[src/rtl/freq_meter_pkg.sv]
// Shared definitions for the frequency meter: BCD digit width, default clock
// rate, gate-counter sizing helper and the measurement FSM state encoding.
package freq_meter_pkg;

    localparam int BCD_W          = 4;
    localparam int CLK_HZ_DEFAULT = 50000000;

    typedef enum logic {
        IDLE    = 1'b0,
        MEASURE = 1'b1
    } state_t;

    // Width of a counter that runs 0..gate_cycles-1 (never narrower than 1 bit).
    function automatic int gate_cnt_w(input int gate_cycles);
        return (gate_cycles > 1) ? $clog2(gate_cycles) : 1;
    endfunction

endpackage

[src/rtl/freq_meter_bcd_decade.sv]
// One decimal decade of the working edge counter. Counts 0..9 on inc and
// reports a carry when it rolls over from 9 to 0. clr wins over inc.
module bcd_decade
    import freq_meter_pkg::*;
(
    input  logic             clk,
    input  logic             rst_n,
    input  logic             clr,
    input  logic             inc,
    output logic [BCD_W-1:0] digit,
    output logic             carry
);

    // Decade register: clear, or step with 9 -> 0 wrap.
    always_ff @(posedge clk or negedge rst_n) begin
        if (!rst_n) begin
            digit <= '0;
        end else if (clr) begin
            digit <= '0;
        end else if (inc) begin
            digit <= (digit == 4'd9) ? 4'd0 : digit + 4'd1;
        end
    end

    // Carry into the next decade when this one wraps.
    always_comb begin
        carry = inc & (digit == 4'd9);
    end

endmodule

[src/rtl/freq_meter.sv]
// Frequency meter: counts synchronised rising edges of sig_in over a gate
// window of GATE_CYCLES clk cycles and publishes the count as packed BCD.
//
// Output handshake: valid is a one-cycle strobe with no back-pressure (no
// ready). bcd/overflow change only in the cycle valid is high and then hold,
// so a consumer may capture them on the strobe or at any later time.
module freq_meter
    import freq_meter_pkg::*;
#(
    parameter int CLK_HZ      = CLK_HZ_DEFAULT,
    parameter int GATE_CYCLES = CLK_HZ,
    parameter int DIGITS      = 4
) (
    input  logic                    clk,
    input  logic                    rst_n,
    input  logic                    en,
    input  logic                    sig_in,
    output logic [BCD_W*DIGITS-1:0] bcd,
    output logic                    overflow,
    output logic                    valid,
    output logic                    busy
);

    localparam int             GW        = gate_cnt_w(GATE_CYCLES);
    localparam logic [GW-1:0]  GATE_LAST = GW'(GATE_CYCLES - 1);

    logic sync1, sync2, sync3;
    logic edge_pulse;

    state_t state_q, state_d;

    logic [GW-1:0] gate_q;
    logic          measuring;
    logic          terminal;
    logic          clr;
    logic          inc_raw;
    logic          all_nines;

    logic [DIGITS:0]             carry_chain;
    logic [DIGITS-1:0]           dec_nine;
    logic [BCD_W*DIGITS-1:0]     work;
    logic [BCD_W*DIGITS-1:0]     work_next;
    logic                        sticky_q;
    logic                        sticky_next;

    logic [BCD_W*DIGITS-1:0]     bcd_q;
    logic                        ovf_q;
    logic                        valid_q;

    // Two-flop synchroniser plus a third stage for rising-edge detection.
    always_ff @(posedge clk or negedge rst_n) begin
        if (!rst_n) begin
            sync1 <= 1'b0;
            sync2 <= 1'b0;
            sync3 <= 1'b0;
        end else begin
            sync1 <= sig_in;
            sync2 <= sync1;
            sync3 <= sync2;
        end
    end

    assign edge_pulse = sync2 & ~sync3;

    // FSM state register.
    always_ff @(posedge clk or negedge rst_n) begin
        if (!rst_n) begin
            state_q <= IDLE;
        end else begin
            state_q <= state_d;
        end
    end

    // FSM next state: en alone moves between idle and measuring.
    always_comb begin
        state_d = state_q;
        case (state_q)
            IDLE:    if (en)  state_d = MEASURE;
            MEASURE: if (!en) state_d = IDLE;
            default: state_d = IDLE;
        endcase
    end

    // FSM outputs.
    always_comb begin
        busy = (state_q == MEASURE);
    end

    // Window control: a cycle with en low in MEASURE abandons the window.
    always_comb begin
        measuring = (state_q == MEASURE) && en;
        terminal  = measuring && (gate_q == GATE_LAST);
        clr       = !measuring || terminal;
        inc_raw   = measuring && edge_pulse;
        all_nines = &dec_nine;
    end

    // Gate counter: 0 in the first MEASURE cycle, wraps after GATE_LAST.
    always_ff @(posedge clk or negedge rst_n) begin
        if (!rst_n) begin
            gate_q <= '0;
        end else if (clr) begin
            gate_q <= '0;
        end else begin
            gate_q <= gate_q + GW'(1);
        end
    end

    // Least significant decade is fed by the edge, gated off at all 9s so
    // the count saturates instead of wrapping.
    assign carry_chain[0] = inc_raw & ~all_nines;

    genvar gi;
    generate
        for (gi = 0; gi < DIGITS; gi++) begin : g_decade
            bcd_decade u_decade (
                .clk   (clk),
                .rst_n (rst_n),
                .clr   (clr),
                .inc   (carry_chain[gi]),
                .digit (work[gi*BCD_W +: BCD_W]),
                .carry (carry_chain[gi+1])
            );

            // Value each decade would hold after this cycle's increment,
            // so the terminal cycle's own edge lands in the result.
            always_comb begin
                dec_nine[gi] = (work[gi*BCD_W +: BCD_W] == 4'd9);
                if (carry_chain[gi]) begin
                    work_next[gi*BCD_W +: BCD_W] = dec_nine[gi] ? 4'd0
                                                 : work[gi*BCD_W +: BCD_W] + 4'd1;
                end else begin
                    work_next[gi*BCD_W +: BCD_W] = work[gi*BCD_W +: BCD_W];
                end
            end
        end
    endgenerate

    // Overflow marks an edge lost to saturation. A carry out of the top
    // decade cannot occur while the gating holds; folding it in keeps the
    // flag conservative.
    always_comb begin
        sticky_next = sticky_q | (inc_raw & all_nines) | carry_chain[DIGITS];
    end

    // Sticky window-overflow bit, cleared with the working count.
    always_ff @(posedge clk or negedge rst_n) begin
        if (!rst_n) begin
            sticky_q <= 1'b0;
        end else if (clr) begin
            sticky_q <= 1'b0;
        end else begin
            sticky_q <= sticky_next;
        end
    end

    // Result registers: load on the terminal cycle, strobe valid after it.
    always_ff @(posedge clk or negedge rst_n) begin
        if (!rst_n) begin
            bcd_q   <= '0;
            ovf_q   <= 1'b0;
            valid_q <= 1'b0;
        end else begin
            valid_q <= terminal;
            if (terminal) begin
                bcd_q <= work_next;
                ovf_q <= sticky_next;
            end
        end
    end

    assign bcd      = bcd_q;
    assign overflow = ovf_q;
    assign valid    = valid_q;

endmodule

[config.mk]
export PLATFORM = asap7
export DESIGN_NAME = freq_meter
export DESIGN_NICKNAME = d
export VERILOG_FILES = /design/src/rtl/freq_meter_pkg.sv /design/src/rtl/freq_meter_bcd_decade.sv /design/src/rtl/freq_meter.sv
export SDC_FILE = /design/constraint.sdc
export NUM_CORES = 1
export LEC_CHECK = 0
export ABC_AREA = 1
export BUFFER_PORTS_ARGS = -buffer_cell BUFx2_ASAP7_75t_R
export CORE_ASPECT_RATIO = 1.2
export CORE_UTILIZATION = 60
export CORNER = BC
export DETAILED_ROUTE_END_ITERATION = 12
export PLACE_DENSITY = 0.81
export SETUP_SLACK_MARGIN = 10.0
export SYNTH_ARGS = -nofsm -noshare
export SYNTH_HDL_FRONTEND = slang
export SYNTH_SLANG_ARGS = --single-unit
[constraint.sdc]
# times in ps, capacitances in fF
create_clock -name clk -period 230 [get_ports clk]
set_input_delay 11.5 -clock clk [delete_from_list [all_inputs] [get_ports clk]]
set_output_delay 11.5 -clock clk [all_outputs]
set_load 1 [all_outputs]
Word level (Yosys, flattened, before mapping)

Index checks and enable logic that the tools add are counted.

Register bits after elaboration: 65
Input bits: 4
Output and inout port bits: 19
Word-level logic and storage cells: 55

Add/subtract/negate cells: 5
Equal/unequal tests: 5
Muxes and demuxes: 15
Bitwise operators: 11
Reduce and logical (&&, ||, !) cells: 6

Operator list:

| operator                                                         | count |
|---|---|
| 4-bit two-way mux                                                | 12 |
| 26-bit by 1-bit adder with 26-bit output (second input constant) | 1 |
| 26-bit equality test (second input constant)                     | 1 |
| 26-bit two-way mux                                               | 1 |
| 4-bit by 1-bit adder with 4-bit output (second input constant)   | 4 |
| 4-bit equality test (second input constant)                      | 4 |
| 1-bit AND                                                        | 7 |
| 4-bit AND reduction                                              | 1 |
| 1-bit logical AND                                                | 3 |
| 1-bit two-way mux                                                | 2 |
| 1-bit NOT                                                        | 2 |
| 1-bit OR                                                         | 2 |
| 1-bit zero test                                                  | 1 |
| 1-bit logical OR                                                 | 1 |

Longest topological paths before layout

Gate-level depths: netlist of the first run.

Depth in word-level cells: 10
Gate-level depth with buffers: 10
Gate-level depth less buffers: 9

Hierarchy

From an unflattened synthesis of the first run, not the netlist that was laid out.

Cells, all modules: 500
Area, all modules: 68.934 µm²

Modules (own cells, without submodules):

| module     | instances | cells an instance | area each (µm²) | seq. area each (µm²) |
|---|---|---|---|---|
| freq_meter | 1         | 372               | 50.913          | 18.575 |
| bcd_decade | 4         | 32                | 4.505           | 1.516 |

Least setup slack after synthesis of the first run

No wires, ideal clock.

Path kind: reg2reg
Start point: register g_decade[0].u_decade.digit[1]
End point: register bcd_q[8], in the netlist bcd[8]
Library setup time: 14.7 ps
Arrival time: 202.0 ps
Required time: 215.3 ps
Setup slack: 13.3 ps
Stages on the path, launching flop included: 8
Path buffers: 0
Period minus slack after synthesis: 216.7 ps
Path through: DFFASRHQNx1 INVx1 NOR2x1 NAND2x1 NOR2x1 NAND3x1 XOR2x2 OA21x2

Cells in the longest elaborated chain, start to end: 7

Ends and longest elaborated chain:

| item                       | RTL line                                       | source |
|---|---|---|
| from (decl)                | freq_meter_bcd_decade.sv:10                    | `output logic [BCD_W-1:0] digit,` |
| from (signal assigned)     | freq_meter_bcd_decade.sv:21                    | `digit <= (digit == 4'd9) ? 4'd0 : digit + 4'd1;` |
| 4-bit equality test (*)    | freq_meter_bcd_decade.sv:27, freq_meter.sv:128 |  |
| 4-bit AND reduction        | freq_meter.sv:95                               | `all_nines = &dec_nine;` |
| 1-bit NOT                  | freq_meter.sv:111                              | `assign carry_chain[0] = inc_raw & ~all_nines;` |
| 1-bit AND                  | freq_meter.sv:111                              |  |
| 1-bit AND (*) (2 in a row) | freq_meter_bcd_decade.sv:27                    | `carry = inc & (digit == 4'd9);` |
| 4-bit two-way mux (*)      | freq_meter.sv:129                              | `if (carry_chain[gi]) begin` |
| to (signal assigned)       | freq_meter.sv:166                              | `bcd_q <= work_next;` |
| to (decl)                  | freq_meter.sv:46                               | `logic [BCD_W*DIGITS-1:0] bcd_q;` |

Mark *: on every way between the ends. The rest lies on a longest branch, timed or not.
A chain may end at the register's enable or synchronous reset.

Worst setup path after layout of the first run

Start point: register g_decade[1].u_decade.digit[3]
End point: register bcd_q[4], in the netlist bcd[4]

Cells in the longest elaborated chain, start to end: 6
Elaborated cells between the ends (all ways): 7
Classes of those cells: 1 x eq/ne; 2 x mux; 3 x bitwise; 1 x reduce/logical

Ends and longest elaborated chain:

| item                    | RTL line                    | source |
|---|---|---|
| from (decl)             | freq_meter_bcd_decade.sv:10 |  |
| from (signal assigned)  | freq_meter_bcd_decade.sv:21 |  |
| 4-bit equality test (*) | freq_meter.sv:128           | `dec_nine[gi] = (work[gi*BCD_W +: BCD_W] == 4'd9);` |
| 4-bit AND reduction     | freq_meter.sv:95            |  |
| 1-bit NOT               | freq_meter.sv:111           |  |
| 1-bit AND               | freq_meter.sv:111           |  |
| 1-bit AND               | freq_meter_bcd_decade.sv:27 |  |
| 4-bit two-way mux (*)   | freq_meter.sv:129           |  |

Marked as above.

==> results of run 1 <==
[power by group]
part	switching [uW]	total (uW)	internal, uW
clock network	167	283	115
registers	1.54	265	264
logic	34.8	49.5	14.6
[layer usage]
layer / vias to the layer above / global-route usage, % / part of all wire (%)
M5: 0 / 3.14 / 2.5
M3: 157 / 20.7 / 57
M7: - / 0 / 0
M1: 1492 / - / -
M4: 23 / 1.74 / 6.7
M6: 0 / 0 / 0
M2: 2088 / 17.7 / 34
[kinds of logic (layout without fill, tap and decap cells)]
logic type / count (synthesis) / in the layout / synth area share (%)
AND/OR/NAND/NOR: 205 / 205 / 35.2
buffers and inverters: 74 / 143 / 6.84
flip-flops: 65 / 65 / 42.8
AO/OA/AOI/OAI: 59 / 59 / 11.4
XOR/XNOR: 13 / 13 / 3.62
other: 1 / 65 / 0.0760
[synthesized netlist by cell type, types with 3 or more instances]
master | n | area [um2]
NOR3x1 | 11 | 1.76
NAND3x1 | 7 | 1.12
BUFx3 | 5 | 0.437
AO21x1 | 6 | 0.525
NAND2x1 | 45 | 3.94
OA21x2 | 9 | 0.919
INVx1 | 63 | 2.76
NOR2x1 | 62 | 5.42
XOR2x2 | 11 | 1.76
AND3x1 | 22 | 1.92
OR4x1 | 3 | 0.306
AOI21x1 | 25 | 2.92
AND2x2 | 34 | 2.97
DFFASRHQNx1 | 65 | 24.6
AND4x1 | 7 | 0.714
OAI21x1 | 19 | 2.22
NOR2x2 | 10 | 1.46
[sequential cells by signal (all words and copies together) (netlist names)]
register	flops
busy	1
overflow	1
valid	1
sync1	1
gate_q	26
sync2	1
g_decade.u_decade.digit	16
sync3	1
bcd	16
sticky_q	1
[tightest hold or removal path: cells and delay by family]
kind | cells | cell delay, ps
buffers and inverters | 5 | 58
[per-stage QoR]
step	setup WS, ps	cells	utilization (%)
finish	16.4	628	72.9
global placement	20.7	589	69.1
global route	7.81	628	72.9
CTS	14.9	616	71.6
floorplan	13.3	481	-
detailed placement	19.4	589	69.1
[worst min path at each step]
stage	slack, ps	endpoint	depth (start not counted)	startpoint
4_1_cts	0.2	busy	4	en
5_1_grt	5	sync1	5	sig_in
3_3_place_gp	13	sync1	1	sig_in
6_report	8	sync1	5	sig_in
3_5_place_dp	13	sync1	1	sig_in
2_1_floorplan	-5	bcd[0]	0	rst_n
[cell type report]
class	count	area (um2)	area share [%]
multi-input cells	277	28.9	42.3
flip-flops and latches	65	24.6	36.0
repair buffers	62	5.28	7.72
inverters	65	2.95	4.31
tie cells	65	2.84	4.16
well taps	78	2.27	3.32
clock buffers	11	1.06	1.56
clock inverters	5	0.437	0.639
[what timing repair did]
action                                  in CTS  in global routing
setup buffers                                0                 10
endpoints found under the setup margin       0                 11
gates resized for setup                      0                  1
hold buffers                                11                  1
endpoints found under the hold margin       25                  1
==> key figures, run 1 <==
Status
  – Status: completed

Floorplan
  – Rows: 39
  – Number of top-level pins: 23
  – Die width: ~11 um
  – Core area: 93.8 um2
  – Die Y: between 10 and 15 um
  – Initial Util: 61.3%
  – Die area: between 100 and 150 um2

Power and ir drop
  – Worst IR Drop VDD: about 0.0029 V
  – Tot Pwr: 597 uW
  – Static leakage: 0.0356 uW
  – Power per Cell Area: approximately 8700 mW/mm2

Global route
  – Largest net degree at the start of global routing: 43
  – First-pass GRT wire length: roughly 1600 um
  – Total grt overflow: 0
  – Total track usage: 8.93%
  – Number of global-route vias before repair: between 3000 and 4000

Worst setup path
  – R2R Path Start: g_decade[1].u_decade.digit[3]
  – CP endpoint kind: register
  – CP bufs+invs: 2
  – Max incr delay on CP: approximately 53 ps
  – Max stage delay cell, worst path: DFFASRHQNx1
  – Largest fanout on the critical path: 10
  – WP depth: 9
  – CP top delay family: simple AND/OR/NAND/NOR gates
  – Crit-path cells: INVx1 -> NAND2x1 -> NOR2x1 -> NAND2x1 -> OAI21x1 -> BUFx3 -> NOR2x1 -> XOR2x2 -> AOI21x1
  – Critical Path Start Type: register
  – Reg2Reg Depth: 9
  – Reg2reg setup slack: about 16 ps
  – Critical Path RT: around 260 ps
  – CP Class: reg2reg
  – Arrival @ worst endpoint: about 250 ps
  – Crit path to: bcd[4]
  – Setup crit start: g_decade[1].u_decade.digit[3]
  – Reg-to-Reg End: bcd[4]

Worst hold path
  – Min-delay worst type: in2reg

Timing
  – Final Max Slew Viols: 0
  – Minimum clock period: ~210 ps
  – Share of the clock period used by the worst path: just over 90%
  – Hold slack: approximately 7.8 ps
  – Setup violators final: 0
  – Headroom to the max-slew limit: 75.1%
  – Least-Margin Pin Slew: between 70 and 80 ps
  – Final Hold Fails: 0
  – RSZ-0062 raised after global routing: false
  – Setup Skew: slightly below 5 ps
  – Setup TNS: 0 ps
  – Fmax: 4.68 GHz

Logic synthesis
  – Post-synth ARST share: 100%
  – Synth warn: 1
  – Sequential cell area fraction in the yosys report: 42.8%
  – Synth Flop Type: DFFASRHQNx1
  – Cells after Synth: 417
  – Yosys reg bits: 65
  – Syn_area_per_cell: ~0.14 um2
  – Mapped Area: 57.5 um2
  – Unique masters post-synth: 28

Drt
  – M2 Wirelength: around 330 um
  – WL M3: roughly 550 um
  – Post-route ant nets: 0
  – Via density: roughly 6
  – Post-Route WL: 972 um
  – Drt first pass iters: 3
  – Detailed router's first-iteration violation count: just over 60
  – DR DRC count: 0
  – Via count: between 3000 and 4000
  – M4 wire length: 65 um
  – Wirelength per Cell: 1.55 um

Clock tree
  – CTS tree: built
  – Reg clk slew, reported paths: about 28 ps
  – TritonCTS sink count: 65
  – H-Tree Depth: 3
  – TritonCTS buffer count: 9
  – Clk buf depth: 2
  – Root Buffer: BUFx2
  – Skew-Pair Late Insertion Delay: around 47 ps

Layout
  – Commonest cells after routing, fill and taps aside: DFFASRHQNx1, TIEHIx1, INVx1, NOR2x1, NAND2x1
  – Antenna cells: 0
  – FILL cells: 503
  – Layout cell share with drive strength beyond 1: between 20% and 30%
  – Design Area, Final: between 60 and 70 um2
  – Nets@finish: 549
  – Area delta synth->final: 18.9%

Place
  – Routability cong.: 0.530
  – Placed inst area: 64.8 um2
  – Half-perimeter wire length after placement: about 700 um
  – Number of buffers added on ports: 22

Run
  – Max-Cap Viols: 0
(Power assumes the default switching activity.)
==> run 2: changes to the inputs <==
- ABC_AREA: 1 -> unset
- PLACE_DENSITY: 0.81 -> 0.82
==> key figures, run 2 <==
Status
  – Status: finished, violations left
  – Failing checks: negative setup slack

Clock tree
  – Reg clk slew, reported paths: roughly 25 ps
  – TritonCTS buffer count: 9
  – TritonCTS sink count: between 60 and 70
  – Clk buf depth: 2
  – H-Tree Depth: 3
  – CTS tree: built
  – Root Buffer: BUFx2
  – Skew-Pair Late Insertion Delay: about 46 ps

Run
  – Max-Cap Viols: 0

Worst setup path
  – Critical Path RT: between 200 and 300 ps
  – Critical Path Start Type: register
  – CP endpoint kind: register
  – Largest fanout on the critical path: 4
  – Arrival @ worst endpoint: between 200 and 300 ps
  – CP Class: reg2reg

Drt
  – Wirelength per Cell: 1.65 um
  – Post-Route WL: about 900 um
  – Via density: 6.49
  – Via count: around 3600
  – Detailed router's first-iteration violation count: roughly 80
  – Post-route ant nets: 0
  – Drt first pass iters: 4
  – DR DRC count: 0

Layout
  – FILL cells: between 300 and 400
  – Top reg by flops: gate_q
  – Area delta synth->final: 27.2%
  – Commonest cells after routing, fill and taps aside: DFFASRHQNx1, TIEHIx1, BUFx2, INVx1, BUFx3
  – Storage cell area: around 25 um2
  – Layout cell share with drive strength beyond 1: between 30% and 40%
  – Nets@finish: between 400 and 500
  – Antenna cells: 0
  – Fin util: roughly 77%
  – Multi-input gate area in the final layout: between 20 and 25 um2
  – Flip-flop count of the largest register after layout: 26

Logic synthesis
  – Cell taking the most area after synthesis: DFFASRHQNx1
  – Mapped Area: approximately 48 um2
  – Synth warn: 1
  – Most common cell in the netlist: DFFASRHQNx1
  – Post-synth ARST share: 100%
  – Largest cells by area after synthesis: DFFASRHQNx1, AND3x1, NAND2x1
  – Syn_area_per_cell: around 0.15 um2
  – Yosys top cell area share: between 50 and 60%
  – Yosys reg bits: 65
  – Sequential cell area fraction in the yosys report: just over 50%
  – Synth Flop Type: DFFASRHQNx1
  – Unique masters post-synth: 30
  – Cells after Synth: 328
  – Top cells by count, synth: DFFASRHQNx1, INVx1, AND3x1, NAND2x1, AO21x1

Timing
  – Fmax: around 4.2 GHz
  – Final Hold Fails: 0
  – Minimum clock period: about 240 ps
  – Final Max Slew Viols: 0
  – Setup Skew: 4.29 ps
  – RSZ-0062 raised after global routing: true
  – Share of the clock period used by the worst path: 104%
  – Hold slack: about 1.1 ps
  – Headroom to the max-slew limit: about 72%
  – Setup violators final: 31
  – Least-Margin Pin Slew: 88.5 ps
  – Final worst setup slack: -9.78 ps

Place
  – Number of buffers added on ports: 22
  – Half-perimeter wire length after placement: between 600 and 700 um
  – Setup WS pre-CTS: -8.27 ps
  – Routability cong.: 0.594

Power and ir drop
  – Worst IR Drop VDD: between 0.003 and 0.004 V
  – Static leakage: about 0.036 uW
  – Power per Cell Area: 9970 mW/mm2

Floorplan
  – Die Y: between 10 and 15 um
  – Initial Util: between 60% and 70%
  – Die area: 120 um2
  – Die width: between 10 and 15 um
  – Number of top-level pins: 23
  – Rows: 36
  – Core area: around 80 um2

Global route
  – Total grt overflow: 0
  – Number of global-route vias before repair: 3289
  – Total track usage: slightly below 10%
  – Largest net degree at the start of global routing: 39
  – First-pass GRT wire length: 1480 um

Worst hold path
  – Min-delay worst type: in2async
==> run 2: cell types whose count changed after synthesis, moves of 12 or more <==
cell and change:
AND2x2 -15, AO21x1 +15, AOI21x1 -19, INVx1 -21, NAND2x1 -18, NOR2x1 -45, OAI21x1 -13, OR3x1 +12
OR4x1 +12
==> run 2: worst paths after layout <==
check	start	end	slack, ps	cells past startpoint
worst max-delay path	gate_q[4]	gate_q[23]	-10	6
worst max register to register	gate_q[4]	gate_q[23]	-10	6
worst min register to register	sync1	sync2	33	1
min in group clk	en	busy	5	4
max in group asynchronous	rst_n	gate_q[8]	192	4
worst min-delay path	rst_n	g_decade[2].u_decade.digit[2]	1	4
==> run 2: per-stage QoR <==
step                instance area, um2  total power (uW)  setup TNS (ps)  std cells
finish                            61.4               612            -173        549
global route                      61.4               626            -300        549
CTS                               61.2               610            -111        548
detailed placement                57.0               317           -57.7        507
global placement                  57.0               316           -12.6        507
floorplan                         51.7               305           -67.7        392
==> run 2: area by class of cell <==
class / count / area share (%)
clock inverter: 1 / 0.119
tap: 72 / 3.42
inverter: 42 / 3.02
clock buffer: 15 / 2.47
multi-input combinational: 214 / 35.5
timing repair buffer: 75 / 10.7
tie: 65 / 4.63
sequential: 65 / 40.2
==> run 2: power breakdown <==
part           switching [uW]  total, uW  internal [uW]
combinational            29.5       40.7           11.2
sequential               1.40        273            272
clock                     150        298            148
==> run 2: per-layer routing <==
metal  wire [um]  vias up  GRT usage (%)
M6             0        0              0
M2           300     1984           20.6
M3           496      211           21.6
M1             -     1335              -
M4            80       31           2.39
M7             0        -              0
M5            26        0           3.36
==> run 2: worst max-delay path: stages, from the launching register on <==
cell	delay (ps)
DFFASRHQNx1	46
OR5x2	41
OR4x2	35
OR4x2	35
OR4x1	28
XOR2x2	26
AND2x4	13
==> run 2: cells by family (layout without fill, tap and decap cells) <==
family / Yosys count / after routing / share of synthesized area, %
DFF: 65 / 65 / 51.1
other: 1 / 65 / 0.0907
and+or+nand+nor: 157 / 159 / 30.6
buffers and inverters: 50 / 133 / 5.08
xor gates and xnor gates: 13 / 13 / 4.35
AOI/OAI and AO/OA: 42 / 42 / 8.80
==> run 2: repair_timing <==
action,4_1_cts,5_1_grt
pin swaps,14,2
hold buffers,10,0
gates cloned,3,0
setup endpoints to repair,51,57
setup buffers,12,1
gates resized for setup,9,2
endpoints found under the hold margin,29,0
==> run 3: changes to the inputs <==
- CTS_BUF_LIST: unset -> BUFx2_ASAP7_75t_R
==> key figures, run 3 (synthesized netlist as in run 2, its figures left out) <==
Status
  – Status: finished, violations left
  – Failing checks: negative setup slack

Place
  – Routability cong.: just under 0.6
  – Number of buffers added on ports: 22
  – Half-perimeter wire length after placement: approximately 600 um
  – Placed inst area: 57.0 um2
  – Inst Count DP: between 500 and 600

Layout
  – Flip-flop count of the largest register after layout: 26
  – Design Area, Final: between 60 and 70 um2
  – Antenna cells: 0
  – Nets@finish: ~480
  – Final cell count without fillers: 548
  – Top reg by flops: gate_q
  – Commonest cells after routing, fill and taps aside: DFFASRHQNx1, TIEHIx1, BUFx2, INVx1, BUFx3
  – FILL cells: ~380
  – Layout cell share with drive strength beyond 1: about 32%
  – Multi-input gate area in the final layout: 21.8 um2
  – Storage cell area: ~25 um2
  – Area delta synth->final: 26.1%

Power and ir drop
  – Power per Cell Area: 8840 mW/mm2
  – Gate power share: under 10%
  – Sequential power share: around half
  – Pint: about 360 uW
  – Net Switching: between 150 and 200 uW
  – Switching Share: between 30% and 40%
  – Static leakage: 0.0357 uW
  – Clk pwr share: a little over two fifths
  – Worst IR Drop VDD: 0.00308 V

Drt
  – Via count: between 3000 and 4000
  – Drt first pass iters: 4
  – Via density: between 6 and 7
  – Post-route ant nets: 0
  – Post-Route WL: a little under 900 um
  – Detailed router's first-iteration violation count: 108
  – DR DRC count: 0
  – Wirelength per Cell: 1.61 um

Timing
  – Share of the clock period used by the worst path: 104%
  – Setup Skew: 4.10 ps
  – Headroom to the max-slew limit: 71.5%
  – Setup violators final: 30
  – Fmax: 4.19 GHz
  – RSZ-0062 raised after global routing: true
  – Least-Margin Pin Slew: between 90 and 100 ps
  – Final Max Slew Viols: 0
  – Final worst setup slack: -8.69 ps
  – Minimum clock period: ~240 ps
  – Final Hold Fails: 0

Global route
  – Largest net degree at the start of global routing: 39
  – M4 global-route usage: around 3.0%
  – M2 global-route usage: 20.2%
  – GR M3 Demand/Resource: between 20 and 25%
  – First-pass GRT wire length: between 1000 and 1500 um
  – Total track usage: approximately 10%
  – Total grt overflow: 0
  – Peak-usage layer in the global routing report: M3
  – Number of global-route vias before repair: between 3000 and 4000

Floorplan
  – Die Y: between 10 and 15 um
  – Die area: 120 um2
  – Number of top-level pins: 23
  – Die width: between 10 and 15 um
  – Initial Util: 60.9%
  – Core area: around 79 um2
  – Rows: 36

Clock tree
  – Skew-Pair Late Insertion Delay: ~46 ps
  – CTS tree: built
  – Reg clk slew, reported paths: about 24 ps
  – TritonCTS sink count: 65
  – Clk buf depth: 2
  – Root Buffer: BUFx2
  – TritonCTS buffer count: 9
  – H-Tree Depth: 3

Worst setup path
  – Largest fanout on the critical path: 4
  – Critical Path Start Type: register
  – CP Class: reg2reg
  – Arrival @ worst endpoint: 271 ps
  – Critical Path RT: roughly 260 ps
  – CP endpoint kind: register

Worst hold path
  – Min-delay worst type: in2async

Run
  – Max-Cap Viols: 0
run 3: changes by cell type in the layout (fill, tap and decap cells not counted), sizes merged:
cell	change
BUF	-4
INV	+3
run 3: per-layer routing:
metal	vias up	wire length (um)
M1	1332	-
M2	1922	287
M3	197	485
M4	26	87
M5	0	24
M6	0	0
M7	-	0
run 3: area by class of cell:
type,count,share of cell area [%]
Clock buffer,12,1.44
Clock inverter,4,0.408
Inverter,42,3.05
Multi-Input combinational cell,214,35.8
Sequential cell,65,40.5
Tap cell,72,3.45
Tie cell,65,4.68
Timing Repair Buffer,74,10.6
run 3: what timing repair did:
item / 4_1_cts / 5_1_grt
setup buffers: 12 / 0
resized for setup: 9 / 2
endpoints found under the setup margin: 51 / 57
pin swaps: 14 / 4
hold buffers: 10 / 0
cloned: 3 / 0
endpoints found under the hold margin: 29 / 0
run 3: per-stage QoR:
stage	util, %	total power, uW	TNS (ps)	worst slack [ps]	hold slack (ps)
4_1_cts	76.6	537	-92.7	-8.57	2.52
5_1_grt	76.7	554	-271	-13.9	0.625
3_5_place_dp	72.0	317	-57.7	-8.27	12.7
6_report	76.7	538	-118	-8.69	1.83
3_3_place_gp	72.0	316	-12.6	-4.57	12.7
2_1_floorplan	-	305	-67.7	-23.3	-5.40
run 3: path summary, 6_finish.rpt:
check                          start                       endpoint  slack (ps)  depth (start not counted)
min reg2reg                    sync1                          sync2          34                          1
max in group asynchronous      rst_n                      gate_q[8]         191                          4
min in group clk                  en                           busy           5                          4
max                        gate_q[3]                     gate_q[23]          -9                          6
max reg2reg                gate_q[3]                     gate_q[23]          -9                          6
min                            rst_n  g_decade[2].u_decade.digit[2]           2                          4
run 3: critical path: stages, from the launching register on:
cell	delay [ps]
DFFASRHQNx1	45
OR5x2	41
OR4x2	35
OR4x2	35
OR4x1	28
XOR2x2	26
AND2x4	13
run 3: power groups by stage:
stage,registers (uW),clock network (uW),logic (uW)
after floorplan,283,0,22.4
after global placement,282,0,34.0
after detailed placement,283,0,34.2
after CTS,273,224,39.9
after global routing,273,238,43.3
final,273,224,40.4
